This run uses the ASAP7 PDK with modified .lib files. The gates' delay, capacitance and power values were changed, so the results differ from those of the original ASAP7. The other PDK files (.lef, .gds, wire RC) are unchanged.

--- src/rtl/toggle_count_sequencer.sv ---
// Toggle-enable sequencer for a WIDTH-bit TFF bank: programmable modulo up/down
// counter with start/pause/clear/done control and a completed-round counter.
module toggle_count_sequencer #(
    parameter int WIDTH = 4
) (
    input  logic             clk,
    input  logic             reset,
    input  logic             start,
    input  logic             pause,
    input  logic             clear,
    input  logic             up,
    input  logic [WIDTH-1:0] modulo,
    input  logic [7:0]       rounds,
    output logic [WIDTH-1:0] t_vec,
    output logic [WIDTH-1:0] count,
    output logic             wrap,
    output logic             busy,
    output logic             done
);

    typedef enum logic [1:0] {
        IDLE  = 2'd0,
        RUN   = 2'd1,
        PAUSE = 2'd2,
        DONE  = 2'd3
    } state_t;

    localparam logic [WIDTH-1:0] ZERO = {WIDTH{1'b0}};
    localparam logic [WIDTH-1:0] ONES = {WIDTH{1'b1}};
    localparam logic [WIDTH-1:0] ONE  = {{(WIDTH-1){1'b0}}, 1'b1};

    // Highest count value in range; a modulo of zero stands for 2^WIDTH.
    function automatic logic [WIDTH-1:0] top_value(input logic [WIDTH-1:0] m);
        return (m == ZERO) ? ONES : (m - ONE);
    endfunction

    state_t           state_r, state_next_s;
    logic [WIDTH-1:0] count_r, count_next_s, mod_r, last_s;
    logic [7:0]       rounds_r, round_cnt_r, round_next_s;
    logic             up_r, wrap_r, busy_r, done_r;
    logic             wrap_next_s, capture_s;

    // Next-state, next-count and round bookkeeping in priority order clear > start > pause > step.
    always_comb begin
        state_next_s = state_r;
        count_next_s = count_r;
        round_next_s = round_cnt_r;
        wrap_next_s  = 1'b0;
        capture_s    = 1'b0;
        last_s       = top_value(mod_r);
        if (clear) begin
            state_next_s = IDLE;
            count_next_s = ZERO;
            round_next_s = 8'd0;
        end else begin
            case (state_r)
                IDLE, DONE: begin
                    if (start) begin
                        capture_s    = 1'b1;
                        round_next_s = 8'd0;
                        count_next_s = up ? ZERO : top_value(modulo);
                        state_next_s = RUN;
                    end else begin
                        state_next_s = state_r;
                    end
                end
                RUN: begin
                    if (pause) begin
                        state_next_s = PAUSE;
                    end else begin
                        if (up_r) begin
                            if (count_r == last_s) begin
                                count_next_s = ZERO;
                                wrap_next_s  = 1'b1;
                            end else begin
                                count_next_s = count_r + ONE;
                            end
                        end else begin
                            if (count_r == ZERO) begin
                                count_next_s = last_s;
                                wrap_next_s  = 1'b1;
                            end else begin
                                count_next_s = count_r - ONE;
                            end
                        end
                        // Finishing the programmed number of rounds ends the run on the wrapping edge.
                        if (wrap_next_s) begin
                            round_next_s = round_cnt_r + 8'd1;
                            if ((rounds_r != 8'd0) && (round_next_s == rounds_r)) begin
                                state_next_s = DONE;
                            end else begin
                                state_next_s = RUN;
                            end
                        end else begin
                            state_next_s = RUN;
                        end
                    end
                end
                PAUSE: begin
                    if (pause) begin
                        state_next_s = PAUSE;
                    end else begin
                        state_next_s = RUN;
                    end
                end
                default: begin
                    state_next_s = IDLE;
                    count_next_s = ZERO;
                    round_next_s = 8'd0;
                end
            endcase
        end
    end

    assign t_vec = count_r ^ count_next_s;

    // State, shadow count, captured run parameters and registered status flags.
    always_ff @(posedge clk) begin
        if (reset) begin
            state_r     <= IDLE;
            count_r     <= ZERO;
            round_cnt_r <= 8'd0;
            wrap_r      <= 1'b0;
            busy_r      <= 1'b0;
            done_r      <= 1'b0;
            up_r        <= 1'b1;
            mod_r       <= ZERO;
            rounds_r    <= 8'd0;
        end else begin
            state_r     <= state_next_s;
            count_r     <= count_next_s;
            round_cnt_r <= round_next_s;
            wrap_r      <= wrap_next_s;
            busy_r      <= (state_next_s == RUN) || (state_next_s == PAUSE);
            done_r      <= (state_next_s == DONE);
            if (capture_s) begin
                up_r     <= up;
                mod_r    <= modulo;
                rounds_r <= rounds;
            end else begin
                up_r     <= up_r;
                mod_r    <= mod_r;
                rounds_r <= rounds_r;
            end
        end
    end

    assign count = count_r;
    assign wrap  = wrap_r;
    assign busy  = busy_r;
    assign done  = done_r;

endmodule

--- config.mk ---
export PLATFORM = asap7
export DESIGN_NAME = toggle_count_sequencer
export DESIGN_NICKNAME = d
export VERILOG_FILES = /design/src/rtl/toggle_count_sequencer.sv
export SDC_FILE = /design/constraint.sdc
export NUM_CORES = 1
export LEC_CHECK = 0
export ABC_AREA = 1
export BUFFER_PORTS_ARGS = -buffer_cell BUFx2_ASAP7_75t_R
export CORE_AREA = 1 1 9.4 9.6
export CORNER = WC
export DETAILED_ROUTE_END_ITERATION = 8
export DIE_AREA = 0 0 10.4 10.6
export PLACE_DENSITY_LB_ADDON = 0.15
export SETUP_SLACK_MARGIN = 50.0
export SYNTH_ARGS = -nofsm -noshare
export SYNTH_HDL_FRONTEND = slang
export SYNTH_SLANG_ARGS = --single-unit
export WC_NLDM_LIB_FILES = /design/modified/asap7sc7p5t_AO_RVT_SS_nldm_211120.lib /design/modified/asap7sc7p5t_INVBUF_RVT_SS_nldm_220122.lib /design/modified/asap7sc7p5t_OA_RVT_SS_nldm_211120.lib /design/modified/asap7sc7p5t_SIMPLE_RVT_SS_nldm_211120.lib /design/modified/asap7sc7p5t_SEQ_RVT_SS_nldm_220123.lib
--- constraint.sdc ---
# times in ps, capacitances in fF
create_clock -name clk -period 530 [get_ports clk]
set_clock_uncertainty 20 [all_clocks]
set_input_delay 26.5 -clock clk [delete_from_list [all_inputs] [get_ports clk]]
set_output_delay 26.5 -clock clk [all_outputs]
set_load 5 [all_outputs]
--- asap7_excerpts/config.mk ---
# From asap7/config.mk (excerpt)
# A value set with ?= is a default, which the design's own settings replace.
export DONT_USE_CELLS          = *x1p*_ASAP7* *xp*_ASAP7*
export DONT_USE_CELLS          += SDF* ICG*
export IO_PLACER_H             ?= M4
export IO_PLACER_V             ?= M5
export MIN_ROUTING_LAYER       ?= M2
export MIN_CLK_ROUTING_LAYER   ?= M4
export MAX_ROUTING_LAYER       ?= M7
--- asap7_excerpts/tech.lef ---
# From asap7/lef/asap7_tech_1x_201209.lef (excerpt)
LAYER M2
  TYPE ROUTING ;
  DIRECTION HORIZONTAL ;
  WIDTH 0.018 ;
  PITCH 0.045 0.036 ;
END M2
LAYER M3
  TYPE ROUTING ;
  DIRECTION VERTICAL ;
  PITCH 0.036 ;
  WIDTH 0.018 ;
END M3
LAYER M4
  TYPE ROUTING ;
  DIRECTION HORIZONTAL ;
  PITCH 0.048 ;
  WIDTH 0.024 ;
END M4
LAYER M5
  TYPE ROUTING ;
  DIRECTION VERTICAL ;
  PITCH 0.048 ;
  WIDTH 0.024 ;
END M5
LAYER M6
  TYPE ROUTING ;
  DIRECTION HORIZONTAL ;
  PITCH 0.064 ;
  WIDTH 0.032 ;
END M6
LAYER M7
  TYPE ROUTING ;
  DIRECTION VERTICAL ;
  PITCH 0.064 ;
  WIDTH 0.032 ;
  TYPE ROUTING ;
  DIRECTION VERTICAL ;
END M7
# From asap7/lef/asap7sc7p5t_28_R_1x_220121a.lef (excerpt)
SITE asap7sc7p5t
  CLASS CORE ;
  SIZE 0.054 BY 0.270 ;
END asap7sc7p5t
--- asap7_excerpts/setRC.tcl ---
# From asap7/setRC.tcl (excerpt)
# kohm/um and fF/um, for estimates until the routed wires are extracted.
set_layer_rc -layer M2 -resistance 4.62311E-02 -capacitance 1.84542E-01
set_layer_rc -layer M3 -resistance 3.63251E-02 -capacitance 1.53955E-01
set_layer_rc -layer M4 -resistance 2.03083E-02 -capacitance 1.89434E-01
set_layer_rc -layer M5 -resistance 1.93005E-02 -capacitance 1.71593E-01
set_layer_rc -layer M6 -resistance 1.18619E-02 -capacitance 1.76146E-01
set_layer_rc -layer M7 -resistance 1.25311E-02 -capacitance 1.47030E-01
set_wire_rc -signal -resistance 3.23151E-02 -capacitance 1.73323E-01
set_wire_rc -clock -resistance 5.13971E-02 -capacitance 1.44549E-01
--- asap7_excerpts/modified/cells.lib ---
/* modified .lib (not the original values) */
/* An excerpt, not the whole library; the values are the modified ones that the flow read. It holds,
   for a selection of cell families, the type with the most total area after synthesis of run 1.
   Some cells of the worst setup path after layout of run 1 are included. Delay tables are given for
   some arcs of that path, cut to the rows and columns near its slews and loads. Of an arc's
   conditions, only those that set its delay on the path are kept. The other tables are samples, cut
   to their first index points. All files have the units and conditions of the first. Everything
   else is left out. */
/* /design/modified/asap7sc7p5t_AO_RVT_SS_nldm_211120.lib (modified) */
library (asap7sc7p5t_AO_RVT_SS_nldm_211120) {
  delay_model : table_lookup;
  capacitive_load_unit (1,ff);
  leakage_power_unit : "1pW";
  time_unit : "1ps";
  voltage_unit : "1V";
  input_threshold_pct_fall : 50;
  input_threshold_pct_rise : 50;
  nom_voltage : 0.63;
  output_threshold_pct_fall : 50;
  output_threshold_pct_rise : 50;
  slew_lower_threshold_pct_fall : 10;
  slew_lower_threshold_pct_rise : 10;
  slew_upper_threshold_pct_fall : 90;
  slew_upper_threshold_pct_rise : 90;
  lu_table_template (delay_template_7x7_x1) {
    variable_1 : input_net_transition;
    variable_2 : total_output_net_capacitance;
  }
  cell (AO21x1_ASAP7_75t_R) {
    area : 0.08748;
    leakage_power () {
      value : 1436.01;
    }
    pin (Y) {
      direction : output;
      function : "(A1 * A2) + (B)";
    }
    pin (A1) {
      direction : input;
      capacitance : 0.540231;
    }
    pin (A2) {
      direction : input;
      capacitance : 0.554665;
    }
    pin (B) {
      direction : input;
      capacitance : 0.555598;
    }
  }
  cell (AO32x1_ASAP7_75t_R) {
    area : 0.11664;
    pin (Y) {
      direction : output;
      function : "(A1 * A2 * A3) + (B1 * B2)";
      timing () {
        related_pin : "B2";
        timing_sense : positive_unate;
        timing_type : combinational;
        when : "(A1 * A2 * !A3 * B1)";
        cell_rise (delay_template_7x7_x1) {
          index_1 ("40, 80");
          index_2 ("0.72, 1.44, 2.88");
          values ( \
            "48.9707, 56.2008, 68.5766", \
            "58.5121, 65.9678, 78.6077" \
          );
        }
      }
    }
    pin (A1) {
      direction : input;
      capacitance : 0.490327;
    }
    pin (A2) {
      direction : input;
      capacitance : 0.401997;
    }
    pin (A3) {
      direction : input;
      capacitance : 0.452712;
    }
    pin (B1) {
      direction : input;
      capacitance : 0.436162;
    }
    pin (B2) {
      direction : input;
      capacitance : 0.391749;
    }
  }
}
/* /design/modified/asap7sc7p5t_INVBUF_RVT_SS_nldm_220122.lib (modified) */
library (asap7sc7p5t_INVBUF_RVT_SS_nldm_211120) {
  lu_table_template (delay_template_7x7_x1) {
    variable_1 : input_net_transition;
    variable_2 : total_output_net_capacitance;
  }
  cell (BUFx2_ASAP7_75t_R) {
    area : 0.0729;
    leakage_power () {
      value : 829.796;
    }
    pin (Y) {
      direction : output;
      function : "A";
    }
    pin (A) {
      direction : input;
      capacitance : 0.49637;
    }
  }
  cell (BUFx4f_ASAP7_75t_R) {
    area : 0.11664;
    pin (Y) {
      direction : output;
      function : "A";
      timing () {
        related_pin : "A";
        timing_sense : positive_unate;
        timing_type : combinational;
        cell_rise (delay_template_7x7_x1) {
          index_1 ("20, 40");
          index_2 ("5.76, 11.52, 23.04");
          values ( \
            "25.841, 33.1239, 47.3621", \
            "30.9211, 38.1963, 52.4551" \
          );
        }
      }
    }
    pin (A) {
      direction : input;
      capacitance : 0.92964;
    }
  }
  cell (INVx1_ASAP7_75t_R) {
    area : 0.04374;
    leakage_power () {
      value : 318.221;
    }
    pin (Y) {
      direction : output;
      function : "!A";
    }
    pin (A) {
      direction : input;
      capacitance : 0.584554;
    }
  }
  cell (INVx2_ASAP7_75t_R) {
    area : 0.05832;
    pin (Y) {
      direction : output;
      function : "!A";
      timing () {
        related_pin : "A";
        timing_sense : negative_unate;
        timing_type : combinational;
        cell_fall (delay_template_7x7_x1) {
          index_1 ("20, 40, 80, 160");
          index_2 ("1.44, 2.88");
          values ( \
            "12.5423, 16.6279", \
            "16.9164, 22.6043", \
            "22.8359, 30.9186", \
            "30.7306, 41.8651" \
          );
        }
      }
    }
    pin (A) {
      direction : input;
      capacitance : 1.12045;
    }
  }
}
/* /design/modified/asap7sc7p5t_OA_RVT_SS_nldm_211120.lib (modified) */
library (asap7sc7p5t_OA_RVT_SS_nldm_211120) {
  lu_table_template (delay_template_7x7_x1) {
    variable_1 : input_net_transition;
    variable_2 : total_output_net_capacitance;
  }
  power_lut_template (power_template_7x7_x1) {
    variable_1 : input_transition_time;
    variable_2 : total_output_net_capacitance;
  }
  cell (OAI21x1_ASAP7_75t_R) {
    area : 0.11664;
    leakage_power () {
      value : 1546.46;
    }
    pin (Y) {
      direction : output;
      function : "(!A1 * !A2) + (!B)";
      timing () {
        related_pin : "A2";
        timing_sense : negative_unate;
        timing_type : combinational;
        cell_rise (delay_template_7x7_x1) {
          index_1 ("20, 40, 80");
          index_2 ("1.44, 2.88, 5.76");
          values ( \
            "26.1495, 36.3184, 56.706", \
            "31.3787, 42.0384, 62.3195", \
            "39.0158, 51.6534, 73.6319" \
          );
        }
      }
      internal_power () {
        related_pin : "B";
        when : "(!A1 * A2)";
        rise_power (power_template_7x7_x1) {
          index_1 ("5, 10");
          index_2 ("0.72, 1.44");
          values ( \
            "0.374851, 0.379541", \
            "0.368188, 0.372868" \
          );
        }
      }
    }
    pin (A1) {
      direction : input;
      capacitance : 0.843157;
    }
    pin (A2) {
      direction : input;
      capacitance : 0.716981;
    }
    pin (B) {
      direction : input;
      capacitance : 0.957399;
    }
  }
}
/* /design/modified/asap7sc7p5t_SIMPLE_RVT_SS_nldm_211120.lib (modified) */
library (asap7sc7p5t_SIMPLE_RVT_SS_nldm_211120) {
  lu_table_template (delay_template_7x7_x1) {
    variable_1 : input_net_transition;
    variable_2 : total_output_net_capacitance;
  }
  power_lut_template (power_template_7x7_x1) {
    variable_1 : input_transition_time;
    variable_2 : total_output_net_capacitance;
  }
  cell (AND3x1_ASAP7_75t_R) {
    area : 0.08748;
    leakage_power () {
      value : 1341.94;
    }
    pin (Y) {
      direction : output;
      function : "(A * B * C)";
      timing () {
        related_pin : "A";
        timing_sense : positive_unate;
        timing_type : combinational;
        cell_rise (delay_template_7x7_x1) {
          index_1 ("5, 10, 20");
          index_2 ("0.72, 1.44, 2.88");
          values ( \
            "26.214, 30.9827, 39.2558", \
            "27.2035, 31.9441, 40.2408", \
            "29.4717, 34.2262, 42.5171" \
          );
        }
      }
    }
    pin (A) {
      direction : input;
      capacitance : 0.488315;
    }
    pin (B) {
      direction : input;
      capacitance : 0.454908;
    }
    pin (C) {
      direction : input;
      capacitance : 0.454205;
    }
  }
  cell (NAND2x1_ASAP7_75t_R) {
    area : 0.08748;
    leakage_power () {
      value : 571.144;
    }
    pin (Y) {
      direction : output;
      function : "(!A) + (!B)";
      timing () {
        related_pin : "B";
        timing_sense : negative_unate;
        timing_type : combinational;
        cell_fall (delay_template_7x7_x1) {
          index_1 ("20, 40");
          index_2 ("0.72, 1.44");
          values ( \
            "12.4236, 15.7623", \
            "16.0362, 20.621" \
          );
        }
      }
      internal_power () {
        related_pin : "B";
        rise_power (power_template_7x7_x1) {
          index_1 ("5, 10, 20");
          index_2 ("0.72, 1.44");
          values ( \
            "0.218316, 0.225145", \
            "0.20935, 0.2179", \
            "0.202387, 0.206999" \
          );
        }
      }
    }
    pin (A) {
      direction : input;
      capacitance : 0.702923;
    }
    pin (B) {
      direction : input;
      capacitance : 0.702577;
    }
  }
  cell (NOR2x1_ASAP7_75t_R) {
    area : 0.08748;
    leakage_power () {
      value : 933.246;
    }
    pin (Y) {
      direction : output;
      function : "(!A * !B)";
      timing () {
        related_pin : "A";
        timing_sense : negative_unate;
        timing_type : combinational;
        cell_rise (delay_template_7x7_x1) {
          index_1 ("5, 10");
          index_2 ("0.72, 1.44, 2.88");
          values ( \
            "16.7336, 22.3138, 33.3522", \
            "18.6922, 24.3137, 35.3975" \
          );
        }
      }
    }
    pin (A) {
      direction : input;
      capacitance : 0.846185;
    }
    pin (B) {
      direction : input;
      capacitance : 0.860089;
    }
  }
  cell (OR3x1_ASAP7_75t_R) {
    area : 0.08748;
    leakage_power () {
      value : 781.131;
    }
    pin (Y) {
      direction : output;
      function : "(A) + (B) + (C)";
      timing () {
        related_pin : "A";
        timing_sense : positive_unate;
        timing_type : combinational;
        cell_rise (delay_template_7x7_x1) {
          index_1 ("5, 10, 20");
          index_2 ("0.72, 1.44");
          values ( \
            "22.1384, 27.7469", \
            "24.1454, 29.7814", \
            "28.1479, 33.754" \
          );
        }
      }
    }
    pin (A) {
      direction : input;
      capacitance : 0.58213;
    }
    pin (B) {
      direction : input;
      capacitance : 0.541557;
    }
    pin (C) {
      direction : input;
      capacitance : 0.542109;
    }
  }
  cell (XOR2x2_ASAP7_75t_R) {
    area : 0.16038;
    leakage_power () {
      value : 1810.34;
    }
    pin (Y) {
      direction : output;
      function : "(A * !B) + (!A * B)";
      timing () {
        related_pin : "A";
        timing_sense : positive_unate;
        timing_type : combinational;
        when : "!B";
        cell_rise (delay_template_7x7_x1) {
          index_1 ("5, 10");
          index_2 ("1.44, 2.88, 5.76");
          values ( \
            "31.4247, 37.2331, 47.2408", \
            "32.8103, 38.6063, 48.607" \
          );
        }
      }
    }
    pin (A) {
      direction : input;
      capacitance : 0.906563;
    }
    pin (B) {
      direction : input;
      capacitance : 0.964237;
    }
  }
}
/* /design/modified/asap7sc7p5t_SEQ_RVT_SS_nldm_220123.lib (modified) */
library (asap7sc7p5t_SEQ_RVT_SS_nldm_220123) {
  lu_table_template (delay_template_7x7) {
    variable_1 : input_net_transition;
    variable_2 : total_output_net_capacitance;
  }
  power_lut_template (passive_power_template_7x1) {
    variable_1 : input_transition_time;
  }
  cell (DFFHQNx1_ASAP7_75t_R) {
    area : 0.2916;
    leakage_power () {
      value : 2140.8;
    }
    pin (QN) {
      direction : output;
      function : "IQN";
      timing () {
        related_pin : "CLK";
        timing_sense : non_unate;
        timing_type : rising_edge;
        cell_rise (delay_template_7x7) {
          index_1 ("20, 40, 80");
          index_2 ("1.44, 2.88");
          values ( \
            "57.4083, 66.1676", \
            "62.167, 70.9261", \
            "69.4189, 78.1802" \
          );
        }
      }
    }
    pin (CLK) {
      direction : input;
      capacitance : 0.379642;
      internal_power () {
        when : "(!D * !QN)";
        fall_power (passive_power_template_7x1) {
          index_1 ("5, 10");
          values ( \
            "0.532536, 0.530055" \
          );
        }
      }
    }
    pin (D) {
      direction : input;
      capacitance : 0.446017;
    }
    ff (IQN,IQNN) {
      clocked_on : "CLK";
      next_state : "!D";
    }
  }
}
Results with the modified .lib:
# After elaboration in Yosys (flattened, before gate mapping)
# Index checks and enable logic that the tools add are counted.
dict set report word_totals {
  reg_bits 30
  wordCells 69
}
dict set report classes {
  n_reduce_logical 12
  add_sub_neg 5
  bitwise 2
  eq_ne 11
  mux 30
}
# op count
set op_table {}
lappend op_table {{2-to-1 mux 4 bit} 9}
lappend op_table {{2-to-1 mux 8 bit} 3}
lappend op_table {{one-hot mux 8 bit (2 select lines)} 1}
lappend op_table {{logical NOT 4 bit} 3}
lappend op_table {{2-to-1 mux 2 bit} 6}
lappend op_table {{subtractor 4 x 1 -> 4 bit, second input constant} 3}
lappend op_table {{2-to-1 mux 1 bit} 9}
lappend op_table {{adder 8 x 1 -> 8 bit, second input constant} 1}
lappend op_table {{equality test 2 bit, second input constant} 4}
lappend op_table {{equality test 8 bit} 1}
lappend op_table {{one-hot mux 4 bit (2 select lines)} 1}
lappend op_table {{nonzero test 8 bit} 1}
lappend op_table {{!= test 2 bit, second input constant} 3}
lappend op_table {{one-hot mux 2 bit (3 select lines)} 1}
lappend op_table {{adder 4 x 1 -> 4 bit, second input constant} 1}
lappend op_table {{equality test 2 x 1 -> 1 bit, second input constant} 2}
lappend op_table {{equality test 4 bit} 1}
lappend op_table {{AND reduction 4 bit} 1}
lappend op_table {{OR reduction 2 bit} 2}
lappend op_table {{OR reduction 4 bit} 1}
lappend op_table {{bitwise XOR 4 bit} 1}
lappend op_table {{logical NOT 2 bit} 1}
lappend op_table {{nonzero test 2 bit} 1}
lappend op_table {{logical AND 1 bit} 1}
lappend op_table {{2 further kinds} 2}

# Logic depth before layout (Yosys ltp)
# Gate-level depths: netlist of run 1.
dict set report logic_depth {
  depth_word 14
  mapped_depth 15
  mapped_depth_nobuf 14
}

# Least setup slack after synthesis of run 1
# OpenSTA, ideal clock, no wires.
dict set report synth_path {
  kind {register to output}
  from {register count_r[2], in the netlist count[2]}
  to {output port t_vec[0]}
  slack_ps 124.1
  path_stages_with_launch 12
  path_buffers 0
  required_ps 483.5
  arrival_ps 359.4
  path_cell_list {DFFHQNx1 > INVx2 > OR3x1 > NAND2x1 > NAND2x2 > NAND2x1 > NAND2x1 > NAND2x1 > NAND2x1 > NAND2x1 > NAND2x1 > NAND2x1}
}
dict set report synth_via {
  elab_chain_len 7
  word_cells_on_any_way 9
  classes_between {eq/ne (1); mux (6); bitwise (1); reduce/logical (1)}
}
# item line_no
set synth_lines {}
lappend synth_lines {{start, declared} 38} ;# logic [WIDTH-1:0] count_r, count_next_s, mod_r, last_s;
lappend synth_lines {{start signal, assigned} 131} ;# count_r <= count_next_s;
lappend synth_lines {{equality test 4 bit / logical NOT 4 bit (equally long branches)} {72, 79}}
lappend synth_lines {{2-to-1 mux 4 bit (on tied branches)} {72, 79}}
lappend synth_lines {{2-to-1 mux 4 bit (*)} 71} ;# if (up_r) begin
lappend synth_lines {{2-to-1 mux 4 bit (*)} 68} ;# if (pause) begin
lappend synth_lines {{one-hot mux 4 bit (2 select lines) (*)} 56} ;# case (state_r)
lappend synth_lines {{2-to-1 mux 4 bit (*)} 51} ;# if (clear) begin
lappend synth_lines {{bitwise XOR 4 bit (*)} 115} ;# assign t_vec = count_r ^ count_next_s;
lappend synth_lines {{end, declared} 14} ;# output logic [WIDTH-1:0] t_vec,
# Every way passes the cells marked *; elsewhere a longest branch is shown, timed or not.

# Worst setup path in the final report of run 1
dict set report layout_path {
  from {register state_r[0]}
  to {output port t_vec[0]}
}
dict set report layout_via {
  elab_chain_len 5
  word_cells_on_any_way 7
  classes_between {eq/ne (2); mux (2); bitwise (1); reduce/logical (2)}
}
# item line_no
set layout_lines {}
lappend layout_lines {{start, declared} 37} ;# state_t state_r, state_next_s;
lappend layout_lines {{start signal, assigned} 130} ;# state_r <= state_next_s;
lappend layout_lines {{equality test 2 bit / logical NOT 2 bit (equally long branches)} 56}
lappend layout_lines {{OR reduction 2 bit} 56}
lappend layout_lines {{one-hot mux 4 bit (2 select lines) (*)} 56}
lappend layout_lines {{2-to-1 mux 4 bit (*)} 51}
lappend layout_lines {{bitwise XOR 4 bit (*)} 115}
# Marked as above.

# The excerpt's cells in the synthesized netlist of run 1
# cell_type count area_um2
set synth_cell_usage {}
lappend synth_cell_usage {DFFHQNx1 30 8.748}
lappend synth_cell_usage {NAND2x1 79 6.911}
lappend synth_cell_usage {OAI21x1 18 2.100}
lappend synth_cell_usage {INVx1 34 1.487}
lappend synth_cell_usage {AND3x1 16 1.400}
lappend synth_cell_usage {BUFx2 19 1.385}
lappend synth_cell_usage {XOR2x2 8 1.283}
lappend synth_cell_usage {AO21x1 10 0.875}
lappend synth_cell_usage {NOR2x1 5 0.437}
lappend synth_cell_usage {OR3x1 3 0.262}
lappend synth_cell_usage {AO32x1 2 0.233}
lappend synth_cell_usage {BUFx4f 2 0.233}
lappend synth_cell_usage {INVx2 4 0.233}
lappend synth_cell_usage {{types not in the excerpt (20)} 90 12.072}
lappend synth_cell_usage {total 320 37.660}

# Worst setup path after layout of run 1, arc by arc
# With extracted wires. A load is pins plus wire; the timer also models wire resistance, so a delay can differ from the table's value at that load.
dict set report layout_launch {
  kind {register to output}
  launch_clk_at_ps 54.4
}
# cell_type arc edge_in_out wire_delay_in_ps input_slew_ps fanout load_cap_fF cell_delay_ps
set layout_path_arcs {}
lappend layout_path_arcs {DFFHQNx1 {CLK to QN} {rise to rise} 0.0 32.1 3 2.52 66.7}
lappend layout_path_arcs {INVx1 {A to Y} {rise to fall} 0.4 38.3 3 2.23 27.2}
lappend layout_path_arcs {NAND2x1 {B to Y} {fall to rise} 0.2 31.0 2 1.70 25.4}
lappend layout_path_arcs {BUFx4f {A to Y} {rise to rise} 0.1 35.0 13 12.46 36.3}
lappend layout_path_arcs {INVx2 {A to Y} {rise to fall} 0.9 41.4 4 2.85 22.6}
lappend layout_path_arcs {OAI21x1 {A2 to Y} {fall to rise} 0.1 23.9 3 2.38 33.7}
lappend layout_path_arcs {AO32x1 {B2 to Y} {rise to rise} 0.3 51.1 1 1.45 58.9}
lappend layout_path_arcs {INVx1 {A to Y} {rise to fall} 0.3 37.4 1 0.92 18.7}
lappend layout_path_arcs {NAND2x1 {A to Y} {fall to rise} 0.1 18.8 3 2.22 27.0}
lappend layout_path_arcs {NAND2x1 {B to Y} {rise to fall} 0.2 38.6 1 0.69 15.6}
lappend layout_path_arcs {NAND2x1 {A to Y} {fall to rise} 0.0 21.8 1 0.76 19.3}
lappend layout_path_arcs {NAND2x1 {B to Y} {rise to fall} 0.1 20.7 1 0.59 11.9}
lappend layout_path_arcs {BUFx3 {A to Y} {fall to fall} 0.0 12.9 1 5.10 26.6}
dict set report layout_capture {
  arrival_ps 447.3
  required_ps 483.5
  slack_ps 36.2
}

Results with the modified .lib:
==> metrics.txt, run 1 <==
critical path class=register to output pin; CP Capture Type=output pin; GR Util M3=14.3%; Slew Viols, Final=0; Synth cell types=33; GRT Total Usage=7.28%; fraction of layout cells with a size suffix above 1=36.7%; Seq/Total Area, Yosys=23.2%; TNS Setup=0 ps; Syn Inst Count=320; Final setup viols=0; CP Max Fanout=13; min Tclk post-route=494 ps; WP data arrival=447 ps; Critical Path Source=state_r[0]; pre-CTS setup slack=68.5 ps; Static Leak=0.315 µW; synth top area cells=DFFHQNx1, NAND2x1, NAND3x1, OAI21x1, INVx1; Detail Placement HPWL=496 µm; DRC=0; cell taking the most area after synthesis=DFFHQNx1; worst reg-to-reg path cell count=13; GRT overflow=0; largest stage delay on the critical path=67 ps; slowest stage cell, crit path=DFFHQNx1; cell row count=31; TritonRoute pass-1 iters=4; clock buffer depth=2; CTS H-tree lvls=2; Critical Path Most Common Cell=NAND2x1; Post-Syn Area=37.7 µm²; first-pass GRT wire length=1.04 mm; VDD IR-drop max=1.14 mV; clock root buffer=BUFx2; worst reg2reg path endpoint=round_cnt_r[0]; number of synthesis warnings=1; ys async rst share=0%; register clock-pin slew on the reported worst setup and hold paths=33 ps; largest net degree at the start of global routing=19; via count=2593; end point of the critical path=t_vec[0]; fmax=2030 MHz; vias in the first global route=2411; detailed-route wire length=640 µm; status=finished clean; PortBufs=28; Die W=10.4 µm; startpoint types=register; RSZ-0062 raised after global routing=yes; max_cap viols=0; Mapped Nets=338; final hold vios=0; P&R area growth vs syn=13.3%; WL/cell=1.53 µm; Reg2Reg Setup Slack=69 ps; Hold WS=2.30 ps; CTS tree=done; DRT iter0 DRCs=32; # nets final=374; CP Cell Sequence=INVx1 > NAND2x1 > BUFx4f > INVx2 > OAI21x1 > AO32x1 > INVx1 > NAND2x1 > NAND2x1 > NAND2x1 > NAND2x1 > BUFx3; GPL Wtd Cong=0.557; period utilization=93.2%; TritonCTS buffer count=5; worst relative slew slack=44.9%; Seq cells post-synth=30; final setup margin=36.2 ps; post-route ant nets=0; DIE AREA=110 µm²; GR Layer Usage M4=2.58%; count leader, synth=NAND2x1; Starting Density=53.8%; Antenna diodes=0; Critical R2R Launch=mod_r[0]; Power Density=3900 mW/mm²; synth cell count leaders=NAND2x1, INVx1, DFFHQNx1; Mean Syn Cell Area=0.118 µm²; DIE HEIGHT=10.6 µm; M2 GRT Util=16.7%; Slew @ Worst Pin=176 ps; Sinks on Clock Net=30; Post-synth top flop=DFFHQNx1; worst hold-check path type=input pin to register; vias per inst=6.19; Synth top area share=23.2%; Critical Path RT=484 ps; GR peak layer=M2; total core area=70.1 µm²; io pins=29; worst skew pair latency=55 ps
[per-layer routing]
layer	share of wire, %	routed length, µm
M2	42	267
M3	48	309
M4	7.8	50
M5	1.9	12
M6	0	0
M7	0	0
[final cells by class]
class,instances,area (µm²)
flip-flops and latches,30,8.78
clock buffers,7,0.612
well taps,62,1.81
clock inverters,1,0.0583
repair buffers,53,4.43
inverters,40,2.00
fillers,380,27.4
multi-input cells,226,25.0
[critical path, delay by kind of cell (launching register included)]
family | cells | cell delay (ps)
AOI/OAI and AO/OA | 2 | 93
buffers and inverters | 5 | 131
and+or+nand+nor | 5 | 99
DFF | 1 | 67
[timing repair]
action                     4_1_cts  5_1_grt
hold endpoints to repair         1        6
hold buffers                     2        6
setup buffers                    9        6
setup endpoints to repair        4        4
pin swaps                        6       15
gates resized for setup          8        4
[stage by stage]
step	power, µW	cell area, µm²	instances	utilization [%]
after detailed placement	120	39.6	388	56.5
after global placement	120	39.6	388	56.5
after global routing	171	42.7	419	60.9
after CTS	163	41.5	407	59.2
after floorplan	117	37.7	320	-
final	167	42.7	419	60.9
[logic make-up after synthesis]
kind of cell              after synthesis  share of synthesized area [%]
buffers and inverters                  64                           10.8
AOI/OAI and AO/OA                      49                           14.4
DFF                                    30                           23.2
xor gates and xnor gates               15                           6.47
and+or+nand+nor                       162                           45.1
[flip-flops by register name, indices dropped and copies added (netlist names)]
name         flops
round_cnt_r      8
rounds_r         8
count            4
mod_r            4
state_r          2
busy             1
done             1
up_r             1
wrap             1
[report_power, final]
part           switching [µW]  internal (µW)
Combinational            22.5           32.2
Sequential               4.27           66.7
Clock                    16.9           23.8
[worst min path at each step]
stage,start,to,depth (start not counted)
after floorplan,reset,count[2],1
after global placement,reset,count[2],2
after detailed placement,reset,count[2],2
after CTS,rounds[4],rounds_r[4],2
after global routing,rounds[7],rounds_r[7],2
final,reset,count[2],4
[layout by cell type (no fill, tap or decap), types with 3 or more instances in the layout]
master     n
OR3x1      3
OA21x2     3
INVx1     32
NAND3x2    3
AOI21x1    3
NAND2x1   79
BUFx6f     4
NAND2x2    3
AND3x1    15
NAND3x1   25
XNOR2x2    5
AND2x2    14
OA211x2   12
AND4x1     3
AND3x2     9
NOR2x1     5
BUFx2     38
XOR2x2     8
DFFHQNx1  28
INVx2      7
OAI21x1   18
AO21x1    10
BUFx3     16
(Power assumes the default switching activity.)
==> run 2, diff against run 1 <==
--- a/config.mk
+++ b/config.mk
@@ -12,6 +12,7 @@
 export DETAILED_ROUTE_END_ITERATION = 8
 export DIE_AREA = 0 0 10.4 10.6
 export PLACE_DENSITY_LB_ADDON = 0.15
+export REMOVE_ABC_BUFFERS = 1
 export SETUP_SLACK_MARGIN = 50.0
 export SYNTH_ARGS = -nofsm -noshare
 export SYNTH_HDL_FRONTEND = slang
==> constraint.sdc (replaced) <==
# times in ps, capacitances in fF
create_clock -name clk -period 500 [get_ports clk]
set_clock_uncertainty 20 [all_clocks]
set_input_delay 25 -clock clk [delete_from_list [all_inputs] [get_ports clk]]
set_output_delay 25 -clock clk [all_outputs]
set_load 5 [all_outputs]
Results with the modified .lib:
==> metrics.txt, run 2 (same netlist as run 1, synthesis figures left out) <==
status=finished clean (unchanged); DRT iter0 DRCs=28 (was 32); worst skew pair latency=55 ps (about the same); final instance area=42.9 µm² (was 42.7 µm²); TritonRoute pass-1 iters=3 (was 4); biggest regs=round_cnt_r: 8 flops, rounds_r: 8 flops (unchanged); WL/cell=1.57 µm (was 1.53 µm); Power Density=4140 mW/mm² (was 3900 mW/mm²); Pint=130 µW (was 123 µW); WP data arrival=446 ps (was 447 ps); # nets final=375 (was 374); Post-Layout Cell Count=420 (was 419); CP Max Fanout=7 (was 13); slowest stage cell, crit path=DFFHQNx2 (was DFFHQNx1); DRC=0 (unchanged); startpoint types=register (unchanged); io pins=29 (unchanged); largest stage delay on the critical path=92 ps (was 67 ps); Final setup viols=0 (unchanged); Starting Density=53.8% (unchanged); vias per inst=6.22 (was 6.19); CP Cell Sequence=NAND3x2 > NAND2x1 > NAND3x1 > AND2x2 > OAI21x1 > NAND2x2 > NAND2x1 > NAND2x1 > NAND2x1 > NAND2x1 > NAND2x1 > NAND2x1 > NAND2x1 > BUFx3 (was INVx1 > NAND2x1 > BUFx4f > INVx2 > OAI21x1 > AO32x1 > INVx1 > NAND2x1 > NAND2x1 > NAND2x1 > NAND2x1 > BUFx3); period utilization=98.1%; GPL Wtd Cong=0.577 (was 0.557); TritonCTS buffer count=5 (unchanged); TNS Setup=0 ps (unchanged); Antenna diodes=0 (unchanged); total core area=70.1 µm² (unchanged); vias in the first global route=2421 (was 2411); DIE AREA=110 µm² (unchanged); post-route ant nets=0 (unchanged); detailed-route wire length=659 µm (was 640 µm); GRT overflow=0 (unchanged); Slew Viols, Final=0 (unchanged); clock share of power=24.5% (was 24.4%); hold path depth=2 (was 4); GRT Total Usage=7.47% (was 7.28%); Net Sw Power=46.8 µW (was 43.7 µW); P&R area growth vs syn=13.9% (was 13.3%); Switching Share=26.4% (was 26.2%); critical path class=register to output pin (unchanged); cell row count=31 (unchanged); Sinks on Clock Net=30 (unchanged); Detail Placement HPWL=501 µm (was 496 µm); first-pass GRT wire length=1.07 mm (was 1.04 mm); most frequent cells in the layout=NAND2x1, BUFx2, INVx1 (unchanged); final setup margin=9.49 ps (was 36.2 ps); final hold vios=0 (unchanged); CTS tree=done (unchanged); fmax=2040 MHz; worst reg-to-reg path cell count=13 (unchanged); CTS H-tree lvls=2 (unchanged); via count=2611 (was 2593); min Tclk post-route=491 ps; Placed Instances=390 (was 388); Flop pwr share=42.4% (was 42.6%); PortBufs=28 (unchanged); largest net degree at the start of global routing=17 (was 19); CP Capture Type=output pin (unchanged); most common cell after layout, fill and taps aside=NAND2x1 (unchanged); VDD IR-drop max=1.69 mV (was 1.14 mV); pre-CTS setup slack=41.9 ps (was 68.5 ps); Static Leak=0.317 µW (was 0.315 µW); fraction of layout cells with a size suffix above 1=36.9% (was 36.7%); clock root buffer=BUFx2 (unchanged); Hold WS=5.43 ps (was 2.30 ps); max_cap viols=0 (unchanged); worst hold-check path type=input pin to register (unchanged); DP Area=39.7 µm² (was 39.6 µm²); worst relative slew slack=43.1% (was 44.9%); register clock-pin slew on the reported worst setup and hold paths=33 ps (about the same); Slew @ Worst Pin=182 ps (was 176 ps); Critical Path RT=455 ps (was 484 ps); Die W=10.4 µm (unchanged); Critical Path Most Common Cell=NAND2x1 (unchanged); RSZ-0062 raised after global routing=yes (unchanged); DIE HEIGHT=10.6 µm (unchanged); combinational share of power=33.2% (was 33.0%); clock buffer depth=2 (unchanged)
## run 2: worst max-delay path: cells and delay by family, from the launching register on
kind,cells,cell delay [ps]
flip-flops,1,92
buffers and inverters,1,27
AND/OR/NAND/NOR,12,247
AO/OA/AOI/OAI,1,22
## run 2: power by group through the flow
stage	combinational, µW	clock (µW)	sequential [µW]
6_report	58.8	43.4	75.2
5_1_grt	61.5	45.8	75.4
4_1_cts	55.1	43.7	75.2
3_5_place_dp	49.5	0	78.0
3_3_place_gp	49.1	0	78.0
2_1_floorplan	40.8	0	77.4
## run 2: per-stage QoR
step	util, %	total power [µW]
floorplan	-	118
global placement	56.7	127
detailed placement	56.7	127
CTS	59.4	174
global route	61.2	183
finish	61.2	177
## run 2: worst paths after layout
path                                startpoint             end  slack [ps]
worst max-delay path                  mod_r[1]        t_vec[0]           9
worst min register to register  round_cnt_r[4]  round_cnt_r[4]          59
worst max register to register        mod_r[1]  round_cnt_r[0]          67
worst min-delay path                 modulo[3]        mod_r[3]           5
## run 2: cell type report
class	count	area [µm²]
timing repair buffer	54	4.45
tap	62	1.81
clock buffer	7	0.612
sequential	30	8.78
multi-input combinational	226	25.2
clock inverter	1	0.0583
fill	420	27.2
inverter	40	1.97
## run 2: metal layers
metal / up-vias / track usage (%) / wire (µm) / part of all wire [%]
M1: 1091 / - / - / -
M2: 1385 / 17.5 / 284 / 43
M3: 121 / 14.2 / 310 / 47
M4: 14 / 2.72 / 51 / 7.7
M5: 0 / 1.92 / 11 / 1.7
M6: 0 / 0 / 0 / 0
M7: - / 0 / 0 / 0
## run 2: timing repair
action                                  4_1_cts  5_1_grt
endpoints found under the setup margin       12       12
hold buffers                                  3        8
endpoints found under the hold margin         1        8
resized for setup                             8        5
pin swaps                                    11       16
setup buffers                                 9        2
==> run 3, diff against run 2 <==
--- a/config.mk
+++ b/config.mk
@@ -11,6 +11,7 @@
 export CORNER = WC
 export DETAILED_ROUTE_END_ITERATION = 8
 export DIE_AREA = 0 0 10.4 10.6
+export GPL_TIMING_DRIVEN = 0
 export PLACE_DENSITY_LB_ADDON = 0.15
 export REMOVE_ABC_BUFFERS = 1
 export SETUP_SLACK_MARGIN = 50.0
Results with the modified .lib:
==> metrics.txt, run 3 (same netlist as run 1, synthesis figures left out) <==
status=finished clean (unchanged); clock buffer depth=2 (unchanged); cell row count=31 (unchanged); worst relative slew slack=22.1% (was 43.1%); Critical R2R Launch=mod_r[1] (unchanged); startpoint types=register (unchanged); most common cell after layout, fill and taps aside=NAND2x1 (unchanged); Slew Viols, Final=0 (unchanged); Starting Density=53.8% (unchanged); crit-path leading delay family=simple AND/OR/NAND/NOR gates (unchanged); Detail Placement HPWL=490 µm (was 501 µm); Multi-input gate area=25.2 µm² (about the same); Slew @ Worst Pin=249 ps (was 182 ps); most frequent cells in the layout=NAND2x1, BUFx2, INVx1 (unchanged); register clock-pin slew on the reported worst setup and hold paths=35 ps (was 33 ps); final instance area=43.1 µm² (was 42.9 µm²); FF/Latch Area=8.79 µm² (was 8.78 µm²); WP data arrival=437 ps (was 446 ps); Static Leak=0.321 µW (was 0.317 µW); fmax=2070 MHz (was 2040 MHz); Net Sw Power=47.9 µW (was 46.8 µW); DIE HEIGHT=10.6 µm (unchanged); Fill cells=387 (was 420); fraction of layout cells with a size suffix above 1=38.5% (was 36.9%); RSZ-0062 raised after global routing=yes (unchanged); Hold WS=7.42 ps (was 5.43 ps); Reg2Reg Setup Slack=79 ps (was 67 ps); PortBufs=28 (unchanged); WL M4=45 µm (was 51 µm); Final setup viols=0 (unchanged); total core area=70.1 µm² (unchanged); P&R area growth vs syn=14.6% (was 13.9%); DRC=0 (unchanged); WL/cell=1.54 µm (was 1.57 µm); clock share of power=20.2% (was 24.5%); TritonRoute pass-1 iters=3 (unchanged); TNS Setup=0 ps (unchanged); CP Max Fanout=3 (was 7); io pins=29 (unchanged); critical path class=register to output pin (unchanged); vias in the first global route=2425 (was 2421); Power Density=3920 mW/mm² (was 4140 mW/mm²); Switching Share=28.3% (was 26.4%); worst hold-check path type=input pin to register (unchanged); DIE AREA=110 µm² (unchanged); largest stage delay on the critical path=66 ps (was 92 ps); Critical Path RT=455 ps (about the same); Critical Path Most Common Cell=NAND2x1 (unchanged); final hold vios=0 (unchanged); Buf/Inv on CP=2 (was 1); post-route ant nets=0 (unchanged); first-pass GRT wire length=1.09 mm (was 1.07 mm); GRT overflow=0 (unchanged); CP Capture Type=output pin (unchanged); worst reg2reg path endpoint=round_cnt_r[4] (was round_cnt_r[0]); slowest stage cell, crit path=DFFHQNx2 (unchanged); DRT iter0 DRCs=56 (was 28); vias per inst=6.15 (was 6.22); hold path depth=2 (unchanged); combinational share of power=35.5% (was 33.2%); wl on M2=282 µm (was 284 µm); period utilization=96.4% (was 98.1%); wire length on M3=306 µm (was 310 µm); via count=2601 (was 2611); min Tclk post-route=482 ps (was 491 ps); Post-Layout Cell Count=423 (was 420); WHS Endpoint=mod_r[2] (was mod_r[3]); detailed-route wire length=650 µm (was 659 µm); # nets final=378 (was 375); biggest regs=round_cnt_r: 8 flops, rounds_r: 8 flops (unchanged); Die W=10.4 µm (unchanged); Flop pwr share=44.2% (was 42.4%); worst reg-to-reg path cell count=13 (unchanged); DP Area=39.4 µm² (was 39.7 µm²); clock root buffer=BUFx2 (unchanged); max_cap viols=0 (unchanged); CTS H-tree lvls=2 (unchanged); CP Depth=15 (was 14); TritonCTS buffer count=5 (unchanged); largest net degree at the start of global routing=27 (was 17); Sinks on Clock Net=30 (unchanged); GPL Wtd Cong=0.575 (was 0.577); Min-Delay Startpoint=modulo[2] (was modulo[3]); Placed Instances=386 (was 390); Critical Path Source=mod_r[1] (unchanged); Pint=121 µW (was 130 µW); CP Cell Sequence=BUFx4f > AND3x1 > NAND2x1 > NAND3x1 > AND2x2 > OAI21x1 > NAND2x2 > NAND2x1 > NAND2x1 > NAND2x1 > NAND2x2 > NAND2x1 > NAND2x1 > NAND2x1 > BUFx3 (was NAND3x2 > NAND2x1 > NAND3x1 > AND2x2 > OAI21x1 > NAND2x2 > NAND2x1 > NAND2x1 > NAND2x1 > NAND2x1 > NAND2x1 > NAND2x1 > NAND2x1 > BUFx3); Antenna diodes=0 (unchanged); VDD IR-drop max=1.31 mV (was 1.69 mV); GRT Total Usage=7.61% (was 7.47%); CTS tree=done (unchanged); worst skew pair latency=56 ps (was 55 ps)
-- run 3: metrics by stage --
| step | setup slack, ps | utilization, % | power (µW) |
|---|---|---|---|
| finish | 17.9 | 61.6 | 169 |
| global route | -7.50 | 61.6 | 175 |
| CTS | 7.34 | 59.9 | 166 |
| detailed placement | -10.3 | 56.2 | 127 |
| global placement | -5.30 | 56.2 | 127 |
| floorplan | 56.3 | - | 118 |
-- run 3: repair_timing --
item,in CTS,in global routing
setup buffers,12,4
endpoints found under the hold margin,3,8
hold buffers,5,8
gates resized for setup,12,9
setup endpoints to repair,26,12
pin swaps,10,13
-- run 3: worst max path at each step --
stage / end / slack (ps)
floorplan: t_vec[1] / 56
global placement: t_vec[1] / -5
detailed placement: t_vec[1] / -10
CTS: t_vec[0] / 7
global route: t_vec[0] / -7
finish: t_vec[0] / 18
-- run 3: cell type report --
cell class | count | share of cell area (%)
clock buffers | 5 | 0.845
clock inverters | 3 | 0.439
inverters | 40 | 4.66
flip-flops and latches | 30 | 20.4
multi-input cells | 226 | 58.4
well taps | 62 | 4.19
repair buffers | 57 | 11.1
-- run 3: power groups by stage --
stage          registers, µW  logic (µW)  clock network, µW
2_1_floorplan           77.4        40.8                  0
3_3_place_gp            78.1        48.5                  0
3_5_place_dp            78.1        49.0                  0
4_1_cts                 74.8        56.7               35.0
5_1_grt                 75.1        62.9               36.7
6_report                74.8        60.1               34.2
-- run 3: layer usage --
| layer | vias to the layer above | share of wire, % | GRT usage [%] |
|---|---|---|---|
| M7 | - | 0 | 0 |
| M4 | 17 | 6.9 | 2.29 |
| M5 | 0 | 2.2 | 2.16 |
| M2 | 1387 | 43 | 17.9 |
| M6 | 0 | 0 | 0 |
| M1 | 1097 | - | - |
| M3 | 100 | 47 | 14.6 |
